--- src/rtl/weight_bram_scheduler_pkg.sv ---
// Shared types and constants for the weight BRAM scheduler.
// Holds FSM encoding, default BRAM latency and weight region bases.
package weight_bram_scheduler_pkg;

  typedef enum logic [1:0] {
    IDLE  = 2'b00,
    ISSUE = 2'b01,
    DRAIN = 2'b10
  } state_t;

  localparam int BRAM_RD_LAT = 2;

  // Weight region start addresses inside the shared BRAM
  localparam logic [17:0] L0_BASE     = 18'd0;
  localparam logic [17:0] L1_BASE     = 18'd8448;
  localparam logic [17:0] L1_B12_BASE = 18'd101376;
  localparam logic [17:0] L2_BASE     = 18'd110592;
  localparam logic [17:0] L3_BASE     = 18'd184320;

endpackage

--- src/rtl/weight_bram_scheduler_arb.sv ---
// Combinational round-robin arbiter: first requester at or after
// the pointer, wrapping, as a one-hot grant plus its index.
module rr_arbiter_onehot #(
  parameter int N_REQ    = 4,
  parameter int ID_WIDTH = 2
) (
  input  logic [N_REQ-1:0]    i_req,
  input  logic [ID_WIDTH-1:0] i_ptr,
  output logic [N_REQ-1:0]    o_grant,
  output logic [ID_WIDTH-1:0] o_idx
);

  logic                w_found;
  logic [ID_WIDTH-1:0] w_j;

  always_comb begin
    o_grant = '0;
    o_idx   = '0;
    w_found = 1'b0;
    w_j     = '0;
    for (int i = 0; i < N_REQ; i++) begin
      w_j = ID_WIDTH'((int'(i_ptr) + i) % N_REQ);
      if (!w_found && i_req[w_j]) begin
        w_found    = 1'b1;
        o_grant[w_j] = 1'b1;
        o_idx      = w_j;
      end
    end
  end

endmodule

--- src/rtl/weight_bram_scheduler.sv ---
// Time-shares one read-only weight BRAM between N_REQ burst loaders,
// returning read words as an id-tagged valid/last stream.
module weight_bram_scheduler
  import weight_bram_scheduler_pkg::*;
#(
  parameter int N_REQ      = 4,
  parameter int W          = 8,
  parameter int ADDR_WIDTH = 18,
  parameter int LEN_WIDTH  = 19,
  parameter int RD_LAT     = BRAM_RD_LAT,
  parameter int ID_WIDTH   = 2
) (
  input  logic                        clk,
  input  logic                        rst_n,
  input  logic [N_REQ-1:0]            req,
  input  logic [N_REQ*ADDR_WIDTH-1:0] req_base,
  input  logic [N_REQ*LEN_WIDTH-1:0]  req_len,
  output logic [N_REQ-1:0]            grant,
  output logic [N_REQ-1:0]            done,
  output logic                        busy,
  output logic [W-1:0]                rd_data,
  output logic                        rd_valid,
  output logic [ID_WIDTH-1:0]         rd_id,
  output logic                        rd_last,
  output logic                        bram_en,
  output logic                        bram_ren,
  output logic [ADDR_WIDTH-1:0]       bram_addr,
  input  logic [W-1:0]                bram_dout
);

  localparam int CW = ADDR_WIDTH + 1;
  localparam logic [CW-1:0] ONE = CW'(1);

  state_t              r_state;
  logic [ID_WIDTH-1:0] r_ptr;
  logic [ID_WIDTH-1:0] r_gid;
  logic [CW-1:0]       r_cnt;
  logic [RD_LAT-1:0]   r_vp;
  logic [RD_LAT-1:0]   r_lp;
  logic [ID_WIDTH-1:0] r_ip [RD_LAT];
  logic [W-1:0]        r_hold;

  logic [N_REQ-1:0]      w_oh;
  logic [ID_WIDTH-1:0]   w_idx;
  logic [ADDR_WIDTH-1:0] w_base;
  logic [CW-1:0]         w_len;
  logic                  w_any;
  logic                  w_drained;

  rr_arbiter_onehot #(
    .N_REQ    (N_REQ),
    .ID_WIDTH (ID_WIDTH)
  ) u_arb (
    .i_req   (req),
    .i_ptr   (r_ptr),
    .o_grant (w_oh),
    .o_idx   (w_idx)
  );

  assign w_any = |w_oh;

  always_comb begin
    w_base = '0;
    w_len  = '0;
    for (int i = 0; i < N_REQ; i++) begin
      if (w_idx == ID_WIDTH'(i)) begin
        w_base = req_base[i*ADDR_WIDTH +: ADDR_WIDTH];
        w_len  = req_len[i*LEN_WIDTH +: CW];
      end
    end
  end

  // Done may fire while the final word is on the output stage
  always_comb begin
    w_drained = !bram_ren;
    for (int i = 0; i < RD_LAT - 1; i++) begin
      if (r_vp[i]) w_drained = 1'b0;
    end
  end

  always_ff @(posedge clk) begin
    if (!rst_n) begin
      r_state   <= IDLE;
      r_ptr     <= '0;
      r_gid     <= '0;
      r_cnt     <= '0;
      grant     <= '0;
      done      <= '0;
      busy      <= 1'b0;
      bram_en   <= 1'b0;
      bram_ren  <= 1'b0;
      bram_addr <= '0;
    end else begin
      done <= '0;
      unique case (r_state)
        IDLE: begin
          if (w_any) begin
            grant <= w_oh;
            r_gid <= w_idx;
            r_cnt <= w_len;
            busy  <= 1'b1;
            if (w_len != '0) begin
              bram_en   <= 1'b1;
              bram_ren  <= 1'b1;
              bram_addr <= w_base;
              r_state   <= ISSUE;
            end else begin
              r_state <= DRAIN;
            end
          end
        end
        ISSUE: begin
          if (r_cnt == ONE) begin
            bram_ren <= 1'b0;
            r_state  <= DRAIN;
          end else begin
            bram_addr <= bram_addr + 1'b1;
            r_cnt     <= r_cnt - ONE;
          end
        end
        DRAIN: begin
          if (w_drained) begin
            done[r_gid] <= 1'b1;
            grant       <= '0;
            busy        <= 1'b0;
            bram_en     <= 1'b0;
            r_ptr       <= (r_gid == ID_WIDTH'(N_REQ - 1)) ?
                           '0 : r_gid + 1'b1;
            r_state     <= IDLE;
          end
        end
        default: r_state <= IDLE;
      endcase
    end
  end

  always_ff @(posedge clk) begin
    if (!rst_n) begin
      r_vp   <= '0;
      r_lp   <= '0;
      r_hold <= '0;
      for (int i = 0; i < RD_LAT; i++) r_ip[i] <= '0;
    end else begin
      r_vp[0] <= bram_ren;
      r_lp[0] <= bram_ren && (r_cnt == ONE);
      r_ip[0] <= r_gid;
      for (int i = 1; i < RD_LAT; i++) begin
        r_vp[i] <= r_vp[i-1];
        r_lp[i] <= r_lp[i-1];
        r_ip[i] <= r_ip[i-1];
      end
      if (rd_valid) r_hold <= bram_dout;
    end
  end

  assign rd_valid = r_vp[RD_LAT-1];
  assign rd_last  = r_lp[RD_LAT-1];
  assign rd_id    = r_ip[RD_LAT-1];
  assign rd_data  = rd_valid ? bram_dout : r_hold;

endmodule

--- config.mk ---
export PLATFORM = asap7
export DESIGN_NAME = weight_bram_scheduler
export DESIGN_NICKNAME = d
export VERILOG_FILES = /design/src/rtl/weight_bram_scheduler_pkg.sv /design/src/rtl/weight_bram_scheduler_arb.sv /design/src/rtl/weight_bram_scheduler.sv
export SDC_FILE = /design/constraint.sdc
export NUM_CORES = 1
export LEC_CHECK = 0
export BUFFER_PORTS_ARGS = -buffer_cell BUFx2_ASAP7_75t_R
export CORE_UTILIZATION = 25
export CORNER = TC
export DETAILED_ROUTE_END_ITERATION = 7
export GPL_TIMING_DRIVEN = 0
export HOLD_SLACK_MARGIN = 2.0
export PLACE_DENSITY = 0.44
export REMOVE_ABC_BUFFERS = 1
export SYNTH_ARGS = -nofsm -noshare
export SYNTH_HDL_FRONTEND = slang
export SYNTH_SLANG_ARGS = --single-unit
--- constraint.sdc ---
# times in ps, capacitances in fF
create_clock -name clk -period 630 [get_ports clk]
set_input_delay 94.5 -clock clk [delete_from_list [all_inputs] [get_ports clk]]
set_output_delay 94.5 -clock clk [all_outputs]
set_load 0.5 [all_outputs]
==> out/metrics.csv, run 1 <==
metric,value,unit
drt total wl,2480,um
Synth top area share,24.8,%
startpoint types,flop,
status,finished clean,
total gr overflow,0,
xor and xnor area share after synthesis,1.56,%
IO Count,203,
cts hold-fix bufs,0,
WL per Instance,2.43,um
final setup vio count,0,
# clock sinks,70,
wire length on M4,238,um
Adder-Cell Fraction of Synth Area,0,%
Final #Nets,1046,
clock period minus worst slack,608,ps
vias after detailed routing,7250,
synth unique cells,36,
Least-Margin Pin Slew,185,ps
TritonCTS Buffers,9,
Worst EP arrival,662,ps
maximum clock path buffer count,2,
RSZ-0062 raised after global routing,false,
Die Span Y,20.1,um
worst path required time,684,ps
Yosys reg bits,70,
Synth Instances,718,
final setup margin,22.0,ps
Final Skew,5.19,ps
Simple-Gate Fraction of Synth Area,31.0,%
asr flop ratio synth,0,%
period utilization,96.5,%
die area,405,sq um
top_reg_cell synth,DFFHQNx1,
Die X,20.1,um
"top cells by area, synth","DFFHQNx1, AND2x2, AND3x1, AO21x1, OA21x2",
Site Rows,66,
Area Growth Syn to Fin,23.7,%
"area leader, netlist",DFFHQNx1,
number of global-route vias before repair,6859,
Slew headroom,42.2,%
IO Port Bufs,202,
max-capacitance violation count,0,
Critical Path End Type,flop,
placer congestion estimate,0.543,
clock latency on the worst-skew pair,66,ps
starting density of the core,25.5,%
largest net degree at the start of global routing,79,
CTS tree,done,
total track usage,7.19,%
root buffer cell,BUFx4,
M3 WL,1080,um
Initial DRC Count,126,
Vias/cell,7.10,
Max Slew Vio Count,0,
Synth Cell Area,82.2,sq um
largest family of logic cells by synthesized area,compound AO/OA/AOI/OAI gates,
share of post-route cells with drive strength above 1,51.5,%
worst-path maximum fanout,29,
synth warn,1,
final hold violations,0,
Sum Neg Setup Slack,0,ps
Worst-path clk slew,28,ps
DRC Markers,0,
compound-cell area share of the yosys netlist,33.6,%
critical path type,flop to flop,
Final Power,0.722,mW
PD cells,7100,nW/um^2
first-pass GRT wire length,3690,um
DP HPWL,1830,um
antenna cells,0,
Tightest Hold Check Type,input port to flop,
core footprint,322,sq um
DR pass1 iterations,3,
syn avg cell area,0.114,sq um
P_leak,90.3,nW
Max Clock Freq,1640,MHz
H-Tree Depth,3,
wire length on M2,1090,um
number of routed nets with antenna violations,0,
Hold WS,58.3,ps
Max VDD drop,1.70,mV
sequential area share after synthesis,24.8,%
Setup WS pre-CTS,-107,ps
==> repair_timing <==
item | CTS | global route
setup endpoints to repair | 21 | 0
setup buffers | 3 | 0
gates resized for setup | 5 | 0
==> cells by family after synthesis <==
kind of cell / after synthesis
xor gates and xnor gates: 8
AOI/OAI and AO/OA: 236
DFF: 70
and+or+nand+nor: 282
buffers and inverters: 122
==> state kept, by name, summed over array words and instances (netlist names) <==
register and count:
r_ip 4, r_lp 2, bram_ren 1, done 4
r_hold 8, busy 1, r_ptr 2, r_vp 2
bram_en 1, r_gid 2, bram_addr 18, r_state 2
grant 4, r_cnt 19
==> path summary, 6_finish.rpt <==
kind	start	endpoint	slack [ps]	cells after the start
worst max-delay path	r_ptr[1]$_SDFFE_PN0P_	bram_addr[0]$_SDFFE_PN0P_	22	10
worst min-delay path	rst_n	bram_addr[11]$_SDFFE_PN0P_	58	3
worst max register to register	r_ptr[1]$_SDFFE_PN0P_	bram_addr[0]$_SDFFE_PN0P_	22	10
worst min register to register	r_lp[0]$_SDFF_PN0_	r_lp[1]$_SDFF_PN0_	60	2
==> per-stage QoR <==
step                      std cells  instance area [sq um]  util, %
after floorplan                 657                   77.4        -
after global placement          991                   96.0     29.8
after detailed placement       1000                   97.8     30.3
after CTS                      1019                    101     31.3
after global routing           1021                    102     31.5
final                          1021                    102     31.5
==> worst max-delay path, cell delays in order (launching register included) <==
cell and delay (ps):
DFFHQNx1 83, AND2x2 36, OR3x2 69, OR3x4 87, AND3x1 30, OR4x1 41
OR5x1 57, OR4x2 81, NAND2x2 38, BUFx6f 29, OA221x2 23
==> power by group <==
part	internal [mW]	switching, mW	leakage (nW)
Combinational	0.205	0.178	71.3
Sequential	0.184	0.0307	15.7
Clock	0.0635	0.0606	3.31
Total	0.452	0.270	90.3
==> metal layers <==
layer  part of all wire (%)  global-route usage [%]  up-vias
M2                       44                    17.1     3891
M5                      3.0                    1.78        0
M7                        0                       0        -
M6                        0                       0        0
M3                       43                    13.3      377
M4                      9.6                    3.02       78
M1                        -                       -     2904
==> cell usage in the layout (no fill, tap or decap), types with 3 or more instances in the layout <==
| master | instances |
|---|---|
| AND2x2 | 86 |
| AND3x1 | 73 |
| AND4x1 | 22 |
| AO21x1 | 73 |
| AO21x2 | 10 |
| AO221x1 | 5 |
| AO222x2 | 9 |
| AO22x1 | 4 |
| AO32x1 | 4 |
| AOI21x1 | 9 |
| BUFx16f | 3 |
| BUFx2 | 202 |
| BUFx4 | 9 |
| BUFx6f | 6 |
| DFFHQNx1 | 70 |
| INVx1 | 61 |
| NAND2x1 | 33 |
| NOR2x1 | 16 |
| OA211x2 | 33 |
| OA21x2 | 44 |
| OA31x2 | 16 |
| OAI21x1 | 19 |
| OAI22x1 | 3 |
| OR2x2 | 10 |
| OR3x1 | 14 |
| OR4x1 | 16 |
| OR5x1 | 4 |
| XNOR2x2 | 6 |
==> area by class of cell <==
class | count | area [sq um]
sequential | 70 | 20.4
tap | 132 | 3.85
multi-input combinational | 526 | 54.5
clock buffer | 11 | 1.79
inverter | 61 | 2.67
clock inverter | 5 | 1.04
timing repair buffer | 216 | 17.4
fill | 1651 | 221
==> Yosys cell counts, types with 3 or more instances <==
| library cell | number |
|---|---|
| OA21x2 | 44 |
| OAI21x1 | 19 |
| AOI21x1 | 9 |
| OR5x1 | 4 |
| BUFx2 | 53 |
| AO221x1 | 6 |
| OA211x2 | 33 |
| AO21x2 | 9 |
| OR2x2 | 10 |
| OR3x1 | 16 |
| NOR2x1 | 16 |
| AO22x1 | 4 |
| BUFx3 | 4 |
| AO222x2 | 9 |
| NAND2x1 | 33 |
| INVx1 | 61 |
| XNOR2x2 | 6 |
| AND2x2 | 86 |
| OR4x1 | 16 |
| DFFHQNx1 | 70 |
| AO32x1 | 4 |
| AND4x1 | 23 |
| OAI22x1 | 3 |
| OA31x2 | 16 |
| AO21x1 | 74 |
| AND3x1 | 74 |
(Power assumes the default switching activity.)
==> inputs of run 2 (changes only) <==
CORE_UTILIZATION = 53   (was 25)
PLACE_DENSITY = 0.81   (was 0.44)
==> out/metrics.csv, run 2 (synthesized netlist as in run 1, its figures left out) <==
metric,value,unit,change
status,finished clean,,
first-pass GRT wire length,3330,um,-9.7%
total gr overflow,0,,unchanged
IO Count,203,,unchanged
Max VDD drop,2.52,mV,+48%
Largest regs,"r_cnt x19, bram_addr x18, r_hold x8",,
clock latency on the worst-skew pair,63,ps,-3 ps
worst-path maximum fanout,29,,unchanged
share of post-route cells with drive strength above 1,51.3,%,-0.22 points
core footprint,151,sq um,-53%
startpoint types,flop,,
Worst-path clk slew,25,ps,-3 ps
number of global-route vias before repair,7114,,+3.7%
RSZ-0062 raised after global routing,false,,
DRC Markers,0,,unchanged
largest net degree at the start of global routing,79,,unchanged
WL per Instance,2.13,um,-12%
Area Growth Syn to Fin,21.3,%,
critical path type,flop to flop,,
root buffer cell,BUFx4,,
Site Rows,45,,-32%
Tightest Hold Check Type,flop to flop,,
Initial DRC Count,128,,+1.6%
number of routed nets with antenna violations,0,,unchanged
Die X,14.5,um,-28%
maximum clock path buffer count,2,,unchanged
final setup vio count,0,,unchanged
P_leak,89.9,nW,-0.35%
Max Slew Vio Count,0,,unchanged
Layout Cells excl Fill,975,,-4.5%
final hold violations,0,,unchanged
Hold WS,58.3,ps,-0.000900 ps
most flop-heavy register,r_cnt,,
DP HPWL,1560,um,-15%
starting density of the core,54.5,%,+29 points
placer congestion estimate,0.565,,+4.2%
total track usage,11.9,%,+4.7 points
clock period minus worst slack,604,ps,-4.09 ps
worst path required time,681,ps,-3 ps
PD cells,7360,nW/um^2,+3.7%
max reg flops,19,,unchanged
die area,209,sq um,-48%
Final Skew,3.77,ps,-1.42 ps
Least-Margin Pin Slew,299,ps,+114 ps
# fillers,803,,-51%
Slew headroom,6.58,%,-36 points
vias after detailed routing,7454,,+2.8%
drt total wl,2080,um,-16%
Vias/cell,7.65,,+7.7%
IO Port Bufs,202,,unchanged
Max Clock Freq,1660,MHz,+0.68%
H-Tree Depth,3,,unchanged
"commonest non-fill, non-tap cells in the layout","BUFx2, AND2x2, AO21x1, AND3x1, DFFHQNx1",,
CTS tree,done,,
max-capacitance violation count,0,,unchanged
TritonCTS Buffers,9,,unchanged
antenna cells,0,,unchanged
Final Power,0.734,mW,+1.7%
placed cell count,958,,-4.2%
"most common cell after layout, fill and taps aside",BUFx2,,
DR pass1 iterations,4,,+1
Critical Path End Type,flop,,
Final #Nets,1042,,-0.38%
Die Span Y,14.5,um,-28%
cts hold-fix bufs,0,,unchanged
# clock sinks,70,,unchanged
Worst EP arrival,655,ps,-7 ps
period utilization,95.9,%,-0.65 points
run 2: layout make-up:
class	instances	area (sq um)	share of cell area, %
clock buffers	14	2.64	2.65
clock inverters	2	0.219	0.219
inverters	61	2.67	2.68
multi-input cells	526	54.5	54.6
flip-flops and latches	70	20.4	20.5
well taps	90	2.62	2.63
repair buffers	212	16.7	16.7
run 2: repair_timing:
| action | in CTS | in global routing |
|---|---|---|
| endpoints found under the hold margin | 0 | 0 |
| setup buffers | 0 | 1 |
| pin swaps | 0 | 1 |
| setup endpoints to repair | 18 | 10 |
| resized for setup | 4 | 1 |
run 2: report_power, final:
part | leakage [nW] | internal, mW | total, mW | switching, mW
Clock | 4.12 | 0.0882 | 0.140 | 0.0522
Combinational | 70.2 | 0.203 | 0.379 | 0.176
Sequential | 15.7 | 0.184 | 0.215 | 0.0308
run 2: final timing paths:
| kind | startpoint | to | slack [ps] | depth (start not counted) |
|---|---|---|---|---|
| max | r_ptr[1]$_SDFFE_PN0P_ | bram_addr[12]$_SDFFE_PN0P_ | 26 | 10 |
| min reg2reg | r_lp[0]$_SDFF_PN0_ | r_lp[1]$_SDFF_PN0_ | 58 | 2 |
| min | r_lp[0]$_SDFF_PN0_ | r_lp[1]$_SDFF_PN0_ | 58 | 2 |
| max reg2reg | r_ptr[1]$_SDFFE_PN0P_ | bram_addr[12]$_SDFFE_PN0P_ | 26 | 10 |
run 2: metrics by stage:
step	setup TNS [ps]	utilization [%]	setup WS [ps]	instance area (sq um)
after CTS	0	66.0	14.1	99.5
final	0	66.1	26.1	99.7
after detailed placement	-1349	64.0	-84.9	96.6
after global routing	0	66.1	12.2	99.7
after global placement	-5997	62.8	-203	94.8
after floorplan	-659	-	-48.5	77.4
run 2: critical path, stage by stage, from the launching register on:
cell and delay (ps):
DFFHQNx1 82, AND2x2 37, OR3x2 70, OR3x4 84, AND3x1 31, OR4x1 42
OR5x1 58, OR4x2 79, NAND2x2 29, BUFx6f 29, OA211x2 31
run 2: routing by layer:
layer  routed length, um  GRT usage, %  share of wire (%)
M6                     0             0                  0
M5                    81          3.46                3.9
M7                     0             0                  0
M2                   752          27.2                 36
M4                   265          4.07                 13
M3                   977          23.3                 47
